### src/rtl/br_res_station_if.sv
// Dispatch, wakeup/flush and issue bundle for the branch reservation station.
interface br_res_station_if #(
  parameter int PHY_WIDTH = 6,
  parameter int ROB_WIDTH = 4
);
  logic                 disp_valid;
  logic                 disp_ready;
  logic [6:0]           disp_opcode;
  logic [2:0]           disp_funct3;
  logic [31:0]          disp_pc;
  logic [31:0]          disp_pc_next;
  logic [31:0]          disp_imm;
  logic [ROB_WIDTH-1:0] disp_rob_id;
  logic                 disp_rs1_valid;
  logic                 disp_rs2_valid;
  logic [PHY_WIDTH-1:0] disp_pr1_s;
  logic [PHY_WIDTH-1:0] disp_pr2_s;
  logic                 disp_pr1_rdy;
  logic                 disp_pr2_rdy;

  logic                 cdb_valid;
  logic [PHY_WIDTH-1:0] cdb_pd;
  logic                 flush;

  logic                 iss_valid;
  logic [6:0]           iss_opcode;
  logic [2:0]           iss_funct3;
  logic [31:0]          iss_pc;
  logic [31:0]          iss_pc_next;
  logic [31:0]          iss_imm;
  logic [ROB_WIDTH-1:0] iss_rob_id;
  logic                 iss_rs1_valid;
  logic                 iss_rs2_valid;
  logic [PHY_WIDTH-1:0] iss_pr1_s;
  logic [PHY_WIDTH-1:0] iss_pr2_s;

  modport master (
    output disp_valid, disp_opcode, disp_funct3, disp_pc,
           disp_pc_next, disp_imm, disp_rob_id,
           disp_rs1_valid, disp_rs2_valid,
           disp_pr1_s, disp_pr2_s, disp_pr1_rdy, disp_pr2_rdy,
           cdb_valid, cdb_pd, flush,
    input  disp_ready, iss_valid, iss_opcode, iss_funct3,
           iss_pc, iss_pc_next, iss_imm, iss_rob_id,
           iss_rs1_valid, iss_rs2_valid, iss_pr1_s, iss_pr2_s
  );

  modport slave (
    input  disp_valid, disp_opcode, disp_funct3, disp_pc,
           disp_pc_next, disp_imm, disp_rob_id,
           disp_rs1_valid, disp_rs2_valid,
           disp_pr1_s, disp_pr2_s, disp_pr1_rdy, disp_pr2_rdy,
           cdb_valid, cdb_pd, flush,
    output disp_ready, iss_valid, iss_opcode, iss_funct3,
           iss_pc, iss_pc_next, iss_imm, iss_rob_id,
           iss_rs1_valid, iss_rs2_valid, iss_pr1_s, iss_pr2_s
  );
endinterface

### src/rtl/br_res_station.sv
// Branch/jump reservation station: CDB wakeup, age-matrix
// oldest-ready select, one registered issue per cycle.
module br_res_station #(
  parameter int NO_PHY_REGS = 64,
  parameter int PHY_WIDTH   = $clog2(NO_PHY_REGS),
  parameter int ROB_WIDTH   = 4,
  parameter int DEPTH       = 4
) (
  input logic             clk,
  input logic             rst_n,
  br_res_station_if.slave bus
);
  localparam int IW = $clog2(DEPTH);

  typedef struct packed {
    logic [6:0]           opcode;
    logic [2:0]           funct3;
    logic [31:0]          pc;
    logic [31:0]          pc_next;
    logic [31:0]          imm;
    logic [ROB_WIDTH-1:0] rob_id;
    logic                 rs1_valid;
    logic                 rs2_valid;
    logic [PHY_WIDTH-1:0] pr1_s;
    logic [PHY_WIDTH-1:0] pr2_s;
  } entry_t;

  entry_t           ent [DEPTH];
  entry_t           iss_q;
  entry_t           new_ent;
  logic             iss_valid_q;
  logic [DEPTH-1:0] valid;
  logic [DEPTH-1:0] rdy1;
  logic [DEPTH-1:0] rdy2;
  // age[i][j] set: entry j is older than entry i
  logic [DEPTH-1:0] age [DEPTH];

  logic [DEPTH-1:0] cand;
  logic             sel_hit;
  logic [IW-1:0]    sel_idx;
  logic [IW-1:0]    free_idx;
  logic             alloc;
  logic             new_rdy1;
  logic             new_rdy2;

  assign cand = valid & rdy1 & rdy2;
  assign bus.disp_ready = |(~valid);
  assign alloc = bus.disp_valid && bus.disp_ready;

  always_comb begin
    sel_hit = 1'b0;
    sel_idx = '0;
    for (int i = 0; i < DEPTH; i++) begin
      if (cand[i] && !(|(age[i] & cand))) begin
        sel_hit = 1'b1;
        sel_idx = IW'(i);
      end
    end
  end

  always_comb begin
    free_idx = '0;
    for (int i = DEPTH - 1; i >= 0; i--) begin
      if (!valid[i]) free_idx = IW'(i);
    end
  end

  always_comb begin
    new_ent.opcode    = bus.disp_opcode;
    new_ent.funct3    = bus.disp_funct3;
    new_ent.pc        = bus.disp_pc;
    new_ent.pc_next   = bus.disp_pc_next;
    new_ent.imm       = bus.disp_imm;
    new_ent.rob_id    = bus.disp_rob_id;
    new_ent.rs1_valid = bus.disp_rs1_valid;
    new_ent.rs2_valid = bus.disp_rs2_valid;
    new_ent.pr1_s     = bus.disp_pr1_s;
    new_ent.pr2_s     = bus.disp_pr2_s;
  end

  // a tag broadcast in the dispatch cycle must be caught here
  assign new_rdy1 = !bus.disp_rs1_valid
                 || (bus.disp_pr1_s == '0)
                 || bus.disp_pr1_rdy
                 || (bus.cdb_valid
                     && bus.cdb_pd == bus.disp_pr1_s);
  assign new_rdy2 = !bus.disp_rs2_valid
                 || (bus.disp_pr2_s == '0)
                 || bus.disp_pr2_rdy
                 || (bus.cdb_valid
                     && bus.cdb_pd == bus.disp_pr2_s);

  always_ff @(posedge clk or negedge rst_n) begin
    if (!rst_n) begin
      valid       <= '0;
      rdy1        <= '0;
      rdy2        <= '0;
      iss_valid_q <= 1'b0;
      iss_q       <= '0;
      for (int i = 0; i < DEPTH; i++) begin
        age[i] <= '0;
        ent[i] <= '0;
      end
    end else if (bus.flush) begin
      valid       <= '0;
      iss_valid_q <= 1'b0;
    end else begin
      for (int i = 0; i < DEPTH; i++) begin
        if (bus.cdb_valid && valid[i]) begin
          if (ent[i].pr1_s == bus.cdb_pd) rdy1[i] <= 1'b1;
          if (ent[i].pr2_s == bus.cdb_pd) rdy2[i] <= 1'b1;
        end
      end
      iss_valid_q <= sel_hit;
      iss_q       <= ent[sel_idx];
      if (sel_hit) valid[sel_idx] <= 1'b0;
      if (alloc) begin
        // stale column bits from the slot's previous owner go away
        for (int i = 0; i < DEPTH; i++) begin
          age[i][free_idx] <= 1'b0;
        end
        age[free_idx]  <= valid;
        valid[free_idx] <= 1'b1;
        ent[free_idx]  <= new_ent;
        rdy1[free_idx] <= new_rdy1;
        rdy2[free_idx] <= new_rdy2;
      end
    end
  end

  assign bus.iss_valid     = iss_valid_q;
  assign bus.iss_opcode    = iss_q.opcode;
  assign bus.iss_funct3    = iss_q.funct3;
  assign bus.iss_pc        = iss_q.pc;
  assign bus.iss_pc_next   = iss_q.pc_next;
  assign bus.iss_imm       = iss_q.imm;
  assign bus.iss_rob_id    = iss_q.rob_id;
  assign bus.iss_rs1_valid = iss_q.rs1_valid;
  assign bus.iss_rs2_valid = iss_q.rs2_valid;
  assign bus.iss_pr1_s     = iss_q.pr1_s;
  assign bus.iss_pr2_s     = iss_q.pr2_s;
endmodule

### src/flat_wrapper.sv
// flat-port wrapper written by rule: the top's interface ports become plain ports
module br_res_station_flat 
#(
  parameter int NO_PHY_REGS = 64,
  parameter int PHY_WIDTH   = $clog2(NO_PHY_REGS),
  parameter int ROB_WIDTH   = 4,
  parameter int DEPTH       = 4
)
  (clk, rst_n, bus_disp_valid, bus_disp_opcode, bus_disp_funct3, bus_disp_pc, bus_disp_pc_next, bus_disp_imm, bus_disp_rob_id, bus_disp_rs1_valid, bus_disp_rs2_valid, bus_disp_pr1_s, bus_disp_pr2_s, bus_disp_pr1_rdy, bus_disp_pr2_rdy, bus_cdb_valid, bus_cdb_pd, bus_flush, bus_disp_ready, bus_iss_valid, bus_iss_opcode, bus_iss_funct3, bus_iss_pc, bus_iss_pc_next, bus_iss_imm, bus_iss_rob_id, bus_iss_rs1_valid, bus_iss_rs2_valid, bus_iss_pr1_s, bus_iss_pr2_s);
  br_res_station_if #(.PHY_WIDTH(PHY_WIDTH), .ROB_WIDTH(ROB_WIDTH)) bus_i ();
  input logic clk;
  input logic rst_n;
  input wire logic [$bits(bus_i.disp_valid)-1:0] bus_disp_valid;
  input wire logic [$bits(bus_i.disp_opcode)-1:0] bus_disp_opcode;
  input wire logic [$bits(bus_i.disp_funct3)-1:0] bus_disp_funct3;
  input wire logic [$bits(bus_i.disp_pc)-1:0] bus_disp_pc;
  input wire logic [$bits(bus_i.disp_pc_next)-1:0] bus_disp_pc_next;
  input wire logic [$bits(bus_i.disp_imm)-1:0] bus_disp_imm;
  input wire logic [$bits(bus_i.disp_rob_id)-1:0] bus_disp_rob_id;
  input wire logic [$bits(bus_i.disp_rs1_valid)-1:0] bus_disp_rs1_valid;
  input wire logic [$bits(bus_i.disp_rs2_valid)-1:0] bus_disp_rs2_valid;
  input wire logic [$bits(bus_i.disp_pr1_s)-1:0] bus_disp_pr1_s;
  input wire logic [$bits(bus_i.disp_pr2_s)-1:0] bus_disp_pr2_s;
  input wire logic [$bits(bus_i.disp_pr1_rdy)-1:0] bus_disp_pr1_rdy;
  input wire logic [$bits(bus_i.disp_pr2_rdy)-1:0] bus_disp_pr2_rdy;
  input wire logic [$bits(bus_i.cdb_valid)-1:0] bus_cdb_valid;
  input wire logic [$bits(bus_i.cdb_pd)-1:0] bus_cdb_pd;
  input wire logic [$bits(bus_i.flush)-1:0] bus_flush;
  output wire logic [$bits(bus_i.disp_ready)-1:0] bus_disp_ready;
  output wire logic [$bits(bus_i.iss_valid)-1:0] bus_iss_valid;
  output wire logic [$bits(bus_i.iss_opcode)-1:0] bus_iss_opcode;
  output wire logic [$bits(bus_i.iss_funct3)-1:0] bus_iss_funct3;
  output wire logic [$bits(bus_i.iss_pc)-1:0] bus_iss_pc;
  output wire logic [$bits(bus_i.iss_pc_next)-1:0] bus_iss_pc_next;
  output wire logic [$bits(bus_i.iss_imm)-1:0] bus_iss_imm;
  output wire logic [$bits(bus_i.iss_rob_id)-1:0] bus_iss_rob_id;
  output wire logic [$bits(bus_i.iss_rs1_valid)-1:0] bus_iss_rs1_valid;
  output wire logic [$bits(bus_i.iss_rs2_valid)-1:0] bus_iss_rs2_valid;
  output wire logic [$bits(bus_i.iss_pr1_s)-1:0] bus_iss_pr1_s;
  output wire logic [$bits(bus_i.iss_pr2_s)-1:0] bus_iss_pr2_s;
  assign bus_i.disp_valid = bus_disp_valid;
  assign bus_i.disp_opcode = bus_disp_opcode;
  assign bus_i.disp_funct3 = bus_disp_funct3;
  assign bus_i.disp_pc = bus_disp_pc;
  assign bus_i.disp_pc_next = bus_disp_pc_next;
  assign bus_i.disp_imm = bus_disp_imm;
  assign bus_i.disp_rob_id = bus_disp_rob_id;
  assign bus_i.disp_rs1_valid = bus_disp_rs1_valid;
  assign bus_i.disp_rs2_valid = bus_disp_rs2_valid;
  assign bus_i.disp_pr1_s = bus_disp_pr1_s;
  assign bus_i.disp_pr2_s = bus_disp_pr2_s;
  assign bus_i.disp_pr1_rdy = bus_disp_pr1_rdy;
  assign bus_i.disp_pr2_rdy = bus_disp_pr2_rdy;
  assign bus_i.cdb_valid = bus_cdb_valid;
  assign bus_i.cdb_pd = bus_cdb_pd;
  assign bus_i.flush = bus_flush;
  assign bus_disp_ready = bus_i.disp_ready;
  assign bus_iss_valid = bus_i.iss_valid;
  assign bus_iss_opcode = bus_i.iss_opcode;
  assign bus_iss_funct3 = bus_i.iss_funct3;
  assign bus_iss_pc = bus_i.iss_pc;
  assign bus_iss_pc_next = bus_i.iss_pc_next;
  assign bus_iss_imm = bus_i.iss_imm;
  assign bus_iss_rob_id = bus_i.iss_rob_id;
  assign bus_iss_rs1_valid = bus_i.iss_rs1_valid;
  assign bus_iss_rs2_valid = bus_i.iss_rs2_valid;
  assign bus_iss_pr1_s = bus_i.iss_pr1_s;
  assign bus_iss_pr2_s = bus_i.iss_pr2_s;
  br_res_station #(.NO_PHY_REGS(NO_PHY_REGS), .PHY_WIDTH(PHY_WIDTH), .ROB_WIDTH(ROB_WIDTH), .DEPTH(DEPTH)) u_core (.clk(clk), .rst_n(rst_n), .bus(bus_i));
endmodule
### config.mk
export PLATFORM = asap7
export DESIGN_NAME = br_res_station_flat
export DESIGN_NICKNAME = d
export VERILOG_FILES = /design/src/rtl/br_res_station_if.sv /design/src/rtl/br_res_station.sv /design/src/flat_wrapper.sv
export SDC_FILE = /design/constraint.sdc
export NUM_CORES = 1
export LEC_CHECK = 0
export ABC_AREA = 1
export BUFFER_PORTS_ARGS = -buffer_cell BUFx4_ASAP7_75t_R
export CORE_ASPECT_RATIO = 1.1
export CORE_MARGIN = 1.2
export CORE_UTILIZATION = 50
export CORNER = TC
export DETAILED_ROUTE_END_ITERATION = 16
export PLACE_DENSITY_LB_ADDON = 0.2
export SYNTH_ARGS = -nofsm -noshare
export SYNTH_HDL_FRONTEND = slang
export SYNTH_SLANG_ARGS = --single-unit
### constraint.sdc
# times in ps, capacitances in fF
create_clock -name clk -period 340 [get_ports clk]
set_input_delay 68 -clock clk [delete_from_list [all_inputs] [get_ports clk]]
set_output_delay 68 -clock clk [all_outputs]
set_load 10 [all_outputs]
### asap7_excerpts/config.mk
# Some lines of asap7/config.mk
# The design's config.mk overrides what is set with ?=.
export DONT_USE_CELLS          = *x1p*_ASAP7* *xp*_ASAP7*
export DONT_USE_CELLS          += SDF* ICG*
export MIN_ROUTING_LAYER       ?= M2
export MIN_CLK_ROUTING_LAYER   ?= M4
export MAX_ROUTING_LAYER       ?= M7
### asap7_excerpts/tech.lef
# Some lines of asap7/lef/asap7_tech_1x_201209.lef
LAYER M2
  TYPE ROUTING ;
  DIRECTION HORIZONTAL ;
  WIDTH 0.018 ;
  PITCH 0.045 0.036 ;
END M2
LAYER M3
  TYPE ROUTING ;
  DIRECTION VERTICAL ;
  PITCH 0.036 ;
  WIDTH 0.018 ;
END M3
LAYER M4
  TYPE ROUTING ;
  DIRECTION HORIZONTAL ;
  PITCH 0.048 ;
  WIDTH 0.024 ;
END M4
LAYER M5
  TYPE ROUTING ;
  DIRECTION VERTICAL ;
  PITCH 0.048 ;
  WIDTH 0.024 ;
END M5
LAYER M6
  TYPE ROUTING ;
  DIRECTION HORIZONTAL ;
  PITCH 0.064 ;
  WIDTH 0.032 ;
END M6
LAYER M7
  TYPE ROUTING ;
  DIRECTION VERTICAL ;
  PITCH 0.064 ;
  WIDTH 0.032 ;
  TYPE ROUTING ;
  DIRECTION VERTICAL ;
END M7
# Some lines of asap7/lef/asap7sc7p5t_28_R_1x_220121a.lef
SITE asap7sc7p5t
  CLASS CORE ;
  SIZE 0.054 BY 0.270 ;
END asap7sc7p5t
### asap7_excerpts/setRC.tcl
# Some lines of asap7/setRC.tcl
# kohm/um and fF/um, for estimates until the routed wires are extracted.
set_layer_rc -layer M2 -resistance 4.62311E-02 -capacitance 1.84542E-01
set_layer_rc -layer M3 -resistance 3.63251E-02 -capacitance 1.53955E-01
set_layer_rc -layer M4 -resistance 2.03083E-02 -capacitance 1.89434E-01
set_layer_rc -layer M5 -resistance 1.93005E-02 -capacitance 1.71593E-01
set_layer_rc -layer M6 -resistance 1.18619E-02 -capacitance 1.76146E-01
set_layer_rc -layer M7 -resistance 1.25311E-02 -capacitance 1.47030E-01
set_wire_rc -signal -resistance 3.23151E-02 -capacitance 1.73323E-01
set_wire_rc -clock -resistance 5.13971E-02 -capacitance 1.44549E-01
### asap7_excerpts/cells.lib
/* An excerpt, not the whole library; the values are those that the flow read. It holds, for a
   selection of cell families, the type with the most instances after synthesis (run 1). It also
   covers part of the worst setup path after synthesis (run 1). Delay tables are given for some arcs
   of that path, cut to the rows and columns near its slews and loads. Where several tables fit an
   arc's edges, the slowest sets its delay; tables that set no delay on this path are left out. All
   files have the units and conditions of the first. Other cells, attributes and tables are omitted.
   */
/* asap7/lib/NLDM/asap7sc7p5t_AO_RVT_TT_nldm_211120.lib.gz */
library (asap7sc7p5t_AO_RVT_TT_nldm_211120) {
  delay_model : table_lookup;
  capacitive_load_unit (1,ff);
  leakage_power_unit : "1pW";
  time_unit : "1ps";
  voltage_unit : "1V";
  nom_temperature : 25;
  nom_voltage : 0.7;
  operating_conditions (PVT_0P7V_25C) {
    process : 1;
    temperature : 25;
    voltage : 0.7;
  }
  lu_table_template (delay_template_7x7_x1) {
    variable_1 : input_net_transition;
    variable_2 : total_output_net_capacitance;
  }
  cell (AO21x1_ASAP7_75t_R) {
    area : 0.08748;
    leakage_power () {
      value : 121.333;
    }
    pin (Y) {
      direction : output;
      function : "(A1 * A2) + (B)";
    }
    pin (A1) {
      direction : input;
      capacitance : 0.556025;
    }
    pin (A2) {
      direction : input;
      capacitance : 0.57002;
    }
    pin (B) {
      direction : input;
      capacitance : 0.570737;
    }
  }
  cell (AOI21x1_ASAP7_75t_R) {
    area : 0.11664;
    pin (Y) {
      direction : output;
      function : "(!A1 * !B) + (!A2 * !B)";
      timing () {
        related_pin : "A2";
        timing_sense : negative_unate;
        timing_type : combinational;
        cell_fall (delay_template_7x7_x1) {
          index_1 ("10, 20, 40");
          index_2 ("0.36, 0.72, 1.44, 2.88");
          values ( \
            "7.90629, 9.02455, 11.1392, 15.2868", \
            "9.68339, 10.9649, 13.3614, 17.7008", \
            "12.2613, 13.8808, 16.7794, 21.8327" \
          );
        }
      }
    }
    pin (A1) {
      direction : input;
      capacitance : 1.11252;
    }
    pin (A2) {
      direction : input;
      capacitance : 0.963289;
    }
    pin (B) {
      direction : input;
      capacitance : 1.13437;
    }
  }
}
/* asap7/lib/NLDM/asap7sc7p5t_INVBUF_RVT_TT_nldm_220122.lib.gz */
library (asap7sc7p5t_INVBUF_RVT_TT_nldm_211120) {
  lu_table_template (delay_template_7x7_x1) {
    variable_1 : input_net_transition;
    variable_2 : total_output_net_capacitance;
  }
  cell (BUFx2_ASAP7_75t_R) {
    area : 0.0729;
    pin (Y) {
      direction : output;
      function : "A";
      timing () {
        related_pin : "A";
        timing_sense : positive_unate;
        timing_type : combinational;
        cell_rise (delay_template_7x7_x1) {
          index_1 ("20, 40");
          index_2 ("2.88, 5.76, 11.52, 23.04");
          values ( \
            "25.515, 31.5351, 43.0399, 65.9169", \
            "31.04, 37.1229, 48.6769, 71.4952" \
          );
        }
      }
    }
    pin (A) {
      direction : input;
      capacitance : 0.534279;
    }
  }
}
/* asap7/lib/NLDM/asap7sc7p5t_OA_RVT_TT_nldm_211120.lib.gz */
library (asap7sc7p5t_OA_RVT_TT_nldm_211120) {
  lu_table_template (delay_template_7x7_x1) {
    variable_1 : input_net_transition;
    variable_2 : total_output_net_capacitance;
  }
  cell (OAI21x1_ASAP7_75t_R) {
    area : 0.11664;
    pin (Y) {
      direction : output;
      function : "(!A1 * !A2) + (!B)";
      timing () {
        related_pin : "B";
        timing_sense : negative_unate;
        timing_type : combinational;
        when : "(!A1 * A2)";
        cell_fall (delay_template_7x7_x1) {
          index_1 ("20, 40");
          index_2 ("0.72, 1.44, 2.88");
          values ( \
            "12.418, 15.0063, 19.373", \
            "15.9785, 19.4435, 25.0625" \
          );
        }
      }
    }
    pin (A1) {
      direction : input;
      capacitance : 1.1124;
    }
    pin (A2) {
      direction : input;
      capacitance : 0.952497;
    }
    pin (B) {
      direction : input;
      capacitance : 1.25069;
    }
  }
}
/* asap7/lib/NLDM/asap7sc7p5t_SEQ_RVT_TT_nldm_220123.lib */
library (asap7sc7p5t_SEQ_RVT_TT_nldm_220123) {
  lu_table_template (delay_template_7x7) {
    variable_1 : input_net_transition;
    variable_2 : total_output_net_capacitance;
  }
  cell (DFFASRHQNx1_ASAP7_75t_R) {
    area : 0.37908;
    leakage_power () {
      value : 288.555;
    }
    pin (QN) {
      direction : output;
      function : "IQN";
      timing () {
        related_pin : "CLK";
        timing_sense : non_unate;
        timing_type : rising_edge;
        cell_fall (delay_template_7x7) {
          index_1 ("5, 10");
          index_2 ("0.72, 1.44");
          values ( \
            "52.3163, 58.133", \
            "54.0278, 59.8579" \
          );
        }
      }
    }
    pin (CLK) {
      direction : input;
      capacitance : 0.462899;
    }
    pin (D) {
      direction : input;
      capacitance : 0.561679;
    }
    pin (RESETN) {
      direction : input;
      capacitance : 0.73979;
    }
    pin (SETN) {
      direction : input;
      capacitance : 1.07945;
    }
    ff (IQN,IQNN) {
      clear : "!SETN";
      clocked_on : "CLK";
      next_state : "!D";
      preset : "!RESETN";
    }
  }
}
/* asap7/lib/NLDM/asap7sc7p5t_SIMPLE_RVT_TT_nldm_211120.lib.gz */
library (asap7sc7p5t_SIMPLE_RVT_TT_nldm_211120) {
  lu_table_template (delay_template_7x7_x1) {
    variable_1 : input_net_transition;
    variable_2 : total_output_net_capacitance;
  }
  cell (NAND2x1_ASAP7_75t_R) {
    area : 0.08748;
    pin (Y) {
      direction : output;
      function : "(!A) + (!B)";
      timing () {
        related_pin : "B";
        timing_sense : negative_unate;
        timing_type : combinational;
        cell_rise (delay_template_7x7_x1) {
          index_1 ("10, 20, 40");
          index_2 ("0.72, 1.44, 2.88");
          values ( \
            "10.162, 13.1686, 19.0423", \
            "13.3084, 16.7799, 22.6515", \
            "17.7759, 22.5123, 29.8862" \
          );
        }
      }
    }
    pin (A) {
      direction : input;
      capacitance : 0.990183;
    }
    pin (B) {
      direction : input;
      capacitance : 0.990331;
    }
  }
  cell (NOR2x1_ASAP7_75t_R) {
    area : 0.08748;
    leakage_power () {
      value : 82.0628;
    }
    pin (Y) {
      direction : output;
      function : "(!A * !B)";
      timing () {
        related_pin : "B";
        timing_sense : negative_unate;
        timing_type : combinational;
        cell_fall (delay_template_7x7_x1) {
          index_1 ("10, 20, 40");
          index_2 ("0.72, 1.44");
          values ( \
            "9.06089, 11.5417", \
            "11.6821, 14.8341", \
            "15.2783, 19.5744" \
          );
        }
      }
    }
    pin (A) {
      direction : input;
      capacitance : 1.00136;
    }
    pin (B) {
      direction : input;
      capacitance : 1.01718;
    }
  }
}
# ---- Use of the excerpt's cells after synthesis (run 1)
# cell_type n total_area_um2
set synth_cell_usage {}
lappend synth_cell_usage {DFFASRHQNx1 649 246.023}
lappend synth_cell_usage {NOR2x1 529 46.277}
lappend synth_cell_usage {AO21x1 511 44.702}
lappend synth_cell_usage {OAI21x1 262 30.560}
lappend synth_cell_usage {AOI21x1 258 30.093}
lappend synth_cell_usage {BUFx2 233 16.986}
lappend synth_cell_usage {NAND2x1 166 14.522}
lappend synth_cell_usage {{types not in the excerpt (21)} 892 66.077}
lappend synth_cell_usage {total 3500 495.239}

# ---- Slew, load and delay along the worst setup path after synthesis (run 1)
# No wires, ideal clock.
dict set report synth_launch {
  path_type {reg2reg}
  launch_clock_arrival_ps 0.0
}
# cell_type pins edge_in_out in_slew_ps fanout output_load_fF arc_delay_ps out_arrival_ps
set synth_path_arcs {}
lappend synth_path_arcs {DFFASRHQNx1 {CLK to QN} {rise to fall} 0.0 1 0.53 49.1 49.1}
lappend synth_path_arcs {BUFx2 {A to Y} {fall to fall} 19.5 6 5.01 30.5 79.6}
lappend synth_path_arcs {NOR2x1 {B to Y} {fall to rise} 21.3 3 3.57 24.8 104.3}
lappend synth_path_arcs {NAND2x1 {B to Y} {rise to fall} 37.9 2 2.03 19.0 123.3}
lappend synth_path_arcs {NOR2x1 {B to Y} {fall to rise} 22.6 1 1.02 14.2 137.6}
lappend synth_path_arcs {NOR2x1 {B to Y} {rise to fall} 17.1 1 0.95 11.9 149.5}
lappend synth_path_arcs {NAND2x1 {A to Y} {fall to rise} 14.6 2 1.52 17.1 166.6}
lappend synth_path_arcs {BUFx2 {A to Y} {rise to rise} 21.1 10 6.15 32.6 199.2}
lappend synth_path_arcs {OAI21x1 {B to Y} {rise to fall} 30.7 5 2.86 22.3 221.6}
lappend synth_path_arcs {BUFx3 {A to Y} {fall to fall} 27.1 10 6.30 30.9 252.5}
lappend synth_path_arcs {BUFx3 {A to Y} {fall to fall} 19.0 10 9.90 32.3 284.7}
lappend synth_path_arcs {NAND2x1 {B to Y} {fall to rise} 26.6 1 0.96 16.1 300.8}
lappend synth_path_arcs {AOI21x1 {A2 to Y} {rise to fall} 23.3 1 0.96 12.3 313.1}
lappend synth_path_arcs {AOI21x1 {A2 to Y} {fall to rise} 19.7 1 0.56 13.3 326.4}
dict set report synth_capture {
  arrival_ps 326.4
  required_ps 317.0
  setup_slack_ps -9.4
}

==> flow_summary.yaml, run 1 <==
cts:
  cts_tree: "done"
  cts_buffers: 37
  clk_pin_slew_worst_paths_ps: 18
  clockBufferDepth: 3
  clock-sinks: 649
  root_buffer: "BUFx8"
  insertion_delay_ps: 98
  htreeDepth: 2
floorplanning:
  die_y_um: 35.4
  initial_core_util_pct: 50.7
  rows: 121
  pin_count: 263
  die_w_um: 32.4
  die_area_sq_mm: 0.00115
  core_sq_um: 977
final_layout:
  stdcell_area_sq_um: 584
  seqCellArea_sq_um: 246
  area_delta_synth_final_pct: 18.0
  nFillCells: 5240
  layout.cells.non_filler: 4775
  diodes: 0
  drive_above_1_share_pct: 17.9
  finalNetCount: 4588
  multi_input_area_sq_um: 215
power:
  power_switching_share_pct: 33.4
  cellPowerDensity_mw_per_mm2: 11000
  power.switching_mw: 2.16
  ir_worst_vdd_mv: 5.19
  p_comb_share_pct: 28.5
  leakage_nw: 435
  p_int_mw: 4.29
  clkPwrFrac_pct: 25.2
  p_seq_share_pct: 46.3
  power.total_mw: 6.45
job:
  cap_violations: 0
yosys:
  yosysTopAreaCellShare_pct: 49.7
  synth_fa_ha_area_share_pct: 0
  synth-simple-area-share_pct: 19.9
  ys_seq_area_share_pct: 49.7
  synth_most_common_cell: "DFFASRHQNx1"
  synth_common_cells: "649 x DFFASRHQNx1, 529 x NOR2x1, 511 x AO21x1, 380 x INVx1, 264 x AND3x1"
  synth_seq_cells: 649
  synth_cells: 3500
  ys_warn_count: 1
  ys.flop_type: "DFFASRHQNx1"
  synth_xor_area_share_pct: 1.49
  syn-cell-area_sq_um: 495
  ys_async_sr_fraction_pct: 100
  synth_comb_area_leader: "compound AO/OA/AOI/OAI gates"
  synth.distinct_cells: 28
  synth_compound_area_share_pct: 21.7
  avgSynthCellArea_sq_um: 0.141
  synth_area_leader_cell: "DFFASRHQNx1"
  synthTopCellsByArea: "DFFASRHQNx1 50%, NOR2x1 9.3%, AO21x1 9.0%, OAI21x1 6.2%, AOI21x1 6.1%"
global_route:
  grt_max_degree: 129
  grt_pass1_vias: 31100
  track_usage_pct: 11.8
  overflow: 0
  grt_pass1_wl_um: 17600
critical_path:
  path_cells: "BUFx3 -> NOR2x2 -> NAND2x2 -> NOR2x1 -> NOR2x1 -> NAND2x2 -> BUFx6f -> NAND2x2 -> BUFx24 -> NOR2x1 -> OAI21x1 -> AOI21x1"
  end_kind: "register"
  arrival_ps: 449
  cp_max_fo: 51
  crit_type: "register to register"
  crit_slowest_cell: "DFFASRHQNx1"
  startpoint_type: "register"
  crit_buf_inv: 3
  cpPeakStageDelay_ps: 61
  critPathTopFamily: "simple AND/OR/NAND/NOR gates"
  critPathRequiredTime_ps: 412
timing:
  maxSlewViolCount: 0
  timing.final.hold_violations: 0
  rsz0062_at_grt: "true"
  whs_ps: 6.67
  period_minus_slack_ps: 378
  max_slew.worst_pin.slew_ps: 284
  fmax_mhz: 2650
  relSlewSlack_pct: 11.2
  setup_slack_ps: -37.6
  fin_crit_sh_pct: 111
  fin_skew_ps: 9.52
  setup_violations: 92
routing:
  detail_route.first_pass.iterations: 4
  drc: 0
  ant_nets: 0
  wirelength_um: 11500
  dr_wl_m4_um: 1280
  wl_per_cell_um: 2.41
  dr_total_vias: 34500
  m2_length_um: 4240
  drt-initial-drc-count: 769
  wl_m3_um: 5690
  vias_per_cell: 7.22
placed_design:
  dp_hpwl_um: 7290
  place_inst: 4594
  place_congestion: 0.550
  place_area_sq_um: 559
  port_buffers: 262
status:
  outcome: "complete, but fails checks"
  violations: "negative setup slack"
hold_path:
  hold_class: "input pin to register"
==> metal layers <==
metal  vias to the layer above  part of all wire (%)  GRT usage [%]
M7                           -                     0              0
M6                           0                     0              0
M5                           0                   2.4           1.96
M4                         206                    11           2.33
M3                        2164                    50           24.2
M2                       19600                    37           29.5
M1                       12500                     -              -
==> registers in the layout, summed over array words and instances (netlist names), 6 cells and up <==
signal / cells
u_core.bus.iss_pc: 32
u_core.bus.iss_pr1_s: 6
u_core.ent: 496
u_core.bus.iss_pc_next: 32
u_core.bus.iss_opcode: 7
u_core.age: 16
u_core.bus.iss_pr2_s: 6
u_core.bus.iss_imm: 32
==> cell usage in the layout (no fill, tap or decap), drive strengths merged <==
| master | n |
|---|---|
| DFFASRHQN | 649 |
| TIEHI | 649 |
| BUF | 571 |
| NOR2 | 529 |
| AO21 | 511 |
| INV | 389 |
| AND3 | 264 |
| OAI21 | 262 |
| AOI21 | 258 |
| NAND2 | 167 |
| AND2 | 136 |
| XOR2 | 40 |
| OR4 | 6 |
| AOI22 | 6 |
| XNOR2 | 6 |
| NOR3 | 5 |
| OA21 | 5 |
| OR3 | 4 |
| OA211 | 4 |
| OR2 | 3 |
| AND4 | 3 |
| AO32 | 2 |
| NAND3 | 2 |
| AO221 | 1 |
==> stage by stage <==
stage | TNS, ps | setup WS (ps) | util [%]
4_1_cts | -83.3 | -4.00 | 59.4
3_3_place_gp | 0 | 5.55 | 57.1
3_5_place_dp | 0 | 0.945 | 57.1
2_1_floorplan | -66.5 | -1.16 | -
6_report | -1333 | -37.6 | 59.8
5_1_grt | -3723 | -58.9 | 59.8
==> area by class of cell <==
cell class                      count  share of cell area, %
Clock buffer                       52                   2.31
Clock inverter                      8                  0.102
Inverter                          381                   2.88
Multi-Input combinational cell   2214                   36.8
Sequential cell                   649                   42.1
Tap cell                          303                   1.51
Tie cell                          649                   4.86
Timing Repair Buffer              519                   9.42
==> power groups by stage <==
stage	Combinational, mW	Sequential, mW	Clock [mW]
6_report	1.84	2.98	1.63
5_1_grt	1.92	3.01	1.70
4_1_cts	1.83	2.99	1.64
3_5_place_dp	1.80	3.03	0
3_3_place_gp	1.79	3.03	0
2_1_floorplan	1.44	2.98	0
==> worst register-to-register path, stage delays in order, from the launching register on <==
cell         delay, ps
DFFASRHQNx1         61
BUFx3               25
NOR2x2              19
NAND2x2             14
NOR2x1              15
NOR2x1              16
NAND2x2             21
BUFx6f              22
NAND2x2             14
BUFx24              32
NOR2x1              78
OAI21x1             23
AOI21x1             15
==> cells by family after synthesis <==
group | Yosys count
AO/OA/AOI/OAI | 1049
XOR/XNOR | 46
buffers and inverters | 636
flip-flops | 649
other | 1
AND/OR/NAND/NOR | 1119
==> path summary, 6_finish.rpt <==
| check | slack [ps] | startpoint | cells after the start | to |
|---|---|---|---|---|
| min in group asynchronous | 16 | rst_n | 3 | u_core.ent[47] |
| max reg2reg | -38 | u_core.valid[1] | 12 | u_core.bus.iss_pc_next[22] |
| min | 7 | bus_disp_pr2_s[1] | 2 | u_core.ent[125] |
| min reg2reg | 57 | u_core.age[7] | 1 | u_core.age[7] |
| max | -38 | u_core.valid[1] | 12 | u_core.bus.iss_pc_next[22] |
| max in group asynchronous | 214 | rst_n | 3 | u_core.ent[362] |
==> repair_timing <==
action | 4_1_cts | 5_1_grt
hold endpoints to repair | 280 | 7
hold buffers | 107 | 5
setup endpoints to repair | 1 | 125
setup buffers | 1 | 5
cloned | 0 | 3
pin swaps | 1 | 14
resized for setup | 5 | 38
(Power assumes the default switching activity.)
==> inputs of run 2 (changes only) <==
CORE_UTILIZATION = 41   (was 50)
clock period = 370 ps   (was 340 ps; I/O delays follow)
==> run 2 against run 1 <==
  * The run ends with max-slew violations unresolved
  * Critical path type unchanged
  * Largest cell class unchanged
  * Design area fell by 0.18%
  * Register-to-register slack improved by 51 ps
  * Cell count rose by 0.40%
  * Non-clock buffer count fell by 23
==> flow_summary.yaml, run 2 (synthesis results as in run 1) <==
routing:
  drt-initial-drc-count: 744
  drc: 0
  wl_per_cell_um: 2.54
  wirelength_um: 12200
  dr_total_vias: 34700
  ant_nets: 0
  vias_per_cell: 7.23
  detail_route.first_pass.iterations: 4
power:
  power.switching_mw: 2.02
  cellPowerDensity_mw_per_mm2: 10400
  power_switching_share_pct: 33.3
  p_seq_share_pct: 45.3
  p_comb_share_pct: 27.9
  p_int_mw: 4.03
  power.total_mw: 6.05
  clkPwrFrac_pct: 26.8
  ir_worst_vdd_mv: 3.81
  leakage_nw: 426
floorplanning:
  die_area_sq_mm: 0.00138
  die_w_um: 35.5
  rows: 134
  core_sq_mm: 0.00120
  initial_core_util_pct: 41.4
  pin_count: 263
  die_y_um: 38.9
placed_design:
  dp_hpwl_um: 7610
  place_ws_ps: 10.5
  port_buffers: 262
  place_congestion: 0.550
  place_inst: 4605
final_layout:
  drive_above_1_share_pct: 17.5
  final_cell_mix: "649 x DFFASRHQNx1, 649 x TIEHIx1, 512 x NOR2x1"
  finalNetCount: 4566
  fin_util_pct: 48.8
  largest_reg_flops: 496
  layout.cells.non_filler: 4794
  area_delta_synth_final_pct: 17.7
  top_register: "u_core.ent"
  diodes: 0
timing:
  fin_crit_sh_pct: 96.4
  period_minus_slack_ps: 357
  relSlewSlack_pct: -68.4
  setup_slack_ps: 13.5
  maxSlewViolCount: 64
  timing.final.hold_violations: 0
  max_slew.worst_pin.slew_ps: 539
  setup_violations: 0
  whs_ps: 8.18
  fin_skew_ps: 10.4
  fmax_mhz: 2800
global_route:
  overflow: 0
  track_usage_pct: 10.4
  grt_pass1_wl_um: 18300
  grt_pass1_vias: 30700
  grt_max_degree: 129
cts:
  clk_pin_slew_worst_paths_ps: 18
  clockBufferDepth: 3
  htreeDepth: 2
  clock-sinks: 649
  root_buffer: "BUFx8"
  insertion_delay_ps: 100
  cts_tree: "done"
  cts_buffers: 38
critical_path:
  arrival_ps: 430
  end_kind: "register"
  crit_type: "register to register"
  cpPeakStageDelay_ps: 72
  critPathTopFamily: "simple AND/OR/NAND/NOR gates"
  critPathRequiredTime_ps: 443
  cp_max_fo: 17
  regToRegSetupSlack_ps: 13
  crit_buf_inv: 3
  path_cells: "NOR3x1 -> NAND2x1 -> NAND2x1 -> NOR2x2 -> INVx5 -> NAND2x1 -> BUFx10 -> BUFx6f -> NOR2x1 -> OAI21x1 -> AOI21x1"
  startpoint_type: "register"
  crit_slowest_cell: "DFFASRHQNx1"
  cpMostUsedCell: "NAND2x1"
status:
  outcome: "complete, but fails checks"
  violations: "max-slew violations"
job:
  cap_violations: 0
hold_path:
  hold_class: "input pin to register"
## run 2: changes by cell type in the layout (fill, tap and decap cells not counted), moves of 3 or more
cell,delta
NOR2x2,+9
BUFx3,-4
BUFx12f,-5
BUFx6f,-15
NAND2x1,+14
NOR2x1,-9
BUFx10,+7
BUFx16f,+3
NAND2x2,-14
INVx3,-4
## run 2: power by group through the flow
stage	clock [mW]	combinational [mW]	sequential (mW)
4_1_cts	1.64	1.69	2.74
3_5_place_dp	0	1.66	2.78
5_1_grt	1.70	1.77	2.77
2_1_floorplan	0	1.32	2.74
6_report	1.62	1.69	2.74
3_3_place_gp	0	1.65	2.78
## run 2: final timing paths
check	startpoint	end	cells after the start
max in group asynchronous	rst_n	u_core.ent[268]	4
worst min register to register	u_core.age[7]	u_core.age[7]	1
min in group asynchronous	rst_n	u_core.ent[25]	3
worst max-delay path	u_core.rdy2[0]	u_core.bus.iss_imm[4]	11
worst max register to register	u_core.rdy2[0]	u_core.bus.iss_imm[4]	11
worst min-delay path	bus_disp_pc[22]	u_core.ent[104]	2
## run 2: metal layers
layer	GRT usage, %	wire length [um]	vias to the layer above
M1	-	-	12500
M2	26.0	4810	20100
M3	21.2	6000	1870
M4	1.94	1080	212
M5	1.69	272	0
M6	0	0	0
M7	0	0	-
## run 2: repair_timing
item | in CTS | in global routing
setup buffers | 0 | 6
hold buffers | 110 | 2
gates resized for setup | 1 | 19
setup endpoints to repair | 1 | 79
gates cloned | 0 | 2
pin swaps | 0 | 3
hold endpoints to repair | 282 | 3
## run 2: stage by stage
stage / cell area, sq um / setup TNS [ps]
after floorplan: 524 / 0
after global placement: 556 / 0
after detailed placement: 556 / 0
after CTS: 581 / 0
after global routing: 583 / -0.113
final: 583 / 0
## run 2: layout make-up
| class | instances | area, sq um |
|---|---|---|
| fill | 6319 | 613 |
| sequential | 649 | 246 |
| multi-input combinational | 2214 | 215 |
| timing repair buffer | 496 | 51.4 |
| tie | 649 | 28.4 |
| inverter | 381 | 16.8 |
| clock buffer | 60 | 15.1 |
| tap | 336 | 9.80 |
| clock inverter | 9 | 1.05 |
==> inputs of run 3 (changes only) <==
CORE_UTILIZATION = 45   (was 41)
==> run 3 against run 2 <==
  * The run ends with negative setup slack unresolved
  * Clock skew fell by 0.052 ps
  * Design area down 0.13%
  * Register-to-register slack got worse by 25 ps
  * Die area shrank 8.3%
  * First-iteration DRC count decreased by 6.2%
  * Non-clock buffer count down 40
  * Cell count decreased by 1.2%
  * Worst hold slack got worse by 0.97 ps
  * Critical path type unchanged
  * Critical endpoint is now u_core.ent[271]
  * Largest cell class unchanged
  * Largest power group unchanged
==> flow_summary.yaml, run 3 (synthesis results as in run 1) <==
power:
  ir_worst_vdd_mv: 5.91
  cellPowerDensity_mw_per_mm2: 10300
  leakage_nw: 432
critical_path:
  crit_type: "register to register"
  crit_start: "u_core.valid[0]"
  path_cells: "BUFx3 -> BUFx3 -> INVx1 -> AND2x2 -> BUFx10 -> AND3x1 -> AO21x1"
  cp_max_fo: 100
  critPathRequiredTime_ps: 443
  arrival_ps: 455
  rr_endpoint: "u_core.ent[271]"
  regToRegStartpoint: "u_core.valid[0]"
  crit_slowest_cell: "DFFASRHQNx1"
  crit_end: "u_core.ent[271]"
  startpoint_type: "register"
  cpMostUsedCell: "BUFx3"
  cpPeakStageDelay_ps: 71
  regToRegSetupSlack_ps: -12
  r2r.worst_path.cells: 7
  end_kind: "register"
timing:
  max_slew.worst_pin.slew_ps: 310
  period_minus_slack_ps: 382
  setup_slack_ps: -11.8
  relSlewSlack_pct: 3.06
  timing.final.hold_violations: 0
  fmax_mhz: 2620
  setup_violations: 27
  maxSlewViolCount: 0
  fin_skew_ps: 10.4
  rsz0062_at_grt: "true"
  fin_crit_sh_pct: 103
final_layout:
  largest_reg_flops: 496
  finalNetCount: 4526
  area_delta_synth_final_pct: 17.6
  diodes: 0
  top_register: "u_core.ent"
  drive_above_1_share_pct: 17.4
  final_cell_mix: "649 x DFFASRHQNx1, 649 x TIEHIx1, 511 x AO21x1"
  stdcell_area_sq_um: 582
  nFillCells: 5775
  multi_input_area_sq_um: 216
  seqCellArea_sq_um: 246
  fin_util_pct: 53.4
routing:
  ant_nets: 0
  wirelength_um: 11700
  vias_per_cell: 7.28
  detail_route.first_pass.iterations: 4
  drc: 0
  wl_per_cell_um: 2.48
  drt-initial-drc-count: 698
  dr_total_vias: 34500
global_route:
  top_usage_layer: "M2"
  grtUsagem4_pct: 2.05
  globalRoutem2Util_pct: 27.4
  use_m3_pct: 22.4
  grt_pass1_vias: 31100
  grt_max_degree: 129
  track_usage_pct: 10.9
  overflow: 0
  grt_pass1_wl_um: 17800
placed_design:
  place_area_sq_um: 555
  dp_hpwl_um: 7170
  place_congestion: 0.548
  place_ws_ps: -4.08
  port_buffers: 262
status:
  violations: "negative setup slack"
  outcome: "complete, but fails checks"
job:
  cap_violations: 0
cts:
  htreeDepth: 2
  cts_buffers: 38
  insertion_delay_ps: 99
  root_buffer: "BUFx8"
  clockBufferDepth: 3
  clk_pin_slew_worst_paths_ps: 18
  clock-sinks: 649
  cts_tree: "done"
floorplanning:
  initial_core_util_pct: 45.4
  die_y_um: 37.2
  die_w_um: 34.0
  rows: 128
  core_sq_mm: 0.00109
  die_area_sq_mm: 0.00127
  pin_count: 263
hold_path:
  hold_class: "input pin to register"
[run 3: cell count changes in the layout (fill, tap and decap cells not counted), sizes merged]
cell	change
BUF	-40
INV	-2
[run 3: what timing repair did]
action,CTS,global route
setup endpoints to repair,14,98
gates resized for setup,3,55
endpoints found under the hold margin,146,14
hold buffers,57,10
pin swaps,1,14
cloned,0,3
setup buffers,3,26
[run 3: layout make-up]
cell class	instances	share of cell area (%)
inverter	381	2.89
clock buffer	60	2.56
multi-input combinational	2214	37.1
clock inverter	7	0.158
tap	321	1.61
sequential	649	42.2
tie	649	4.87
timing repair buffer	456	8.53
[run 3: stage by stage]
stage | total power, mW | hold slack (ps) | TNS, ps | instances
floorplan | 4.06 | 52.8 | 0 | 4148
global placement | 4.42 | 57.6 | 0 | 4571
detailed placement | 4.43 | 58.0 | -21.6 | 4571
CTS | 6.02 | 0.0126 | 0 | 4698
global route | 6.19 | 0.0715 | -408 | 4737
finish | 6.01 | 7.20 | -158 | 4737
[run 3: report_power, final]
part           switching, mW  internal (mW)
sequential             0.292           2.45
combinational          0.961          0.720
clock                  0.748          0.845
total                   2.00           4.01
[run 3: per-layer routing]
layer  up-vias  wire length [um]
M7           -                 0
M6           0                 0
M5           0               265
M4         229              1190
M3        2139              5820
M2       19800              4460
M1       12400                 -
[run 3: worst min-delay path by stage]
stage | depth (start not counted) | startpoint | end
after detailed placement | 1 | u_core.age[7] | u_core.age[7]
after global routing | 2 | bus_disp_pc_next[4] | u_core.ent[54]
after CTS | 2 | bus_disp_imm[12] | u_core.ent[154]
after global placement | 1 | u_core.age[7] | u_core.age[7]
after floorplan | 0 | rst_n | u_core.age[0]
final | 2 | bus_disp_imm[16] | u_core.ent[34]
[run 3: critical path: cells and delay by family, from the launching register on]
family	cells	cell delay [ps]
AOI/OAI and AO/OA	1	18
DFF	1	71
and+or+nand+nor	2	82
buffers and inverters	4	110
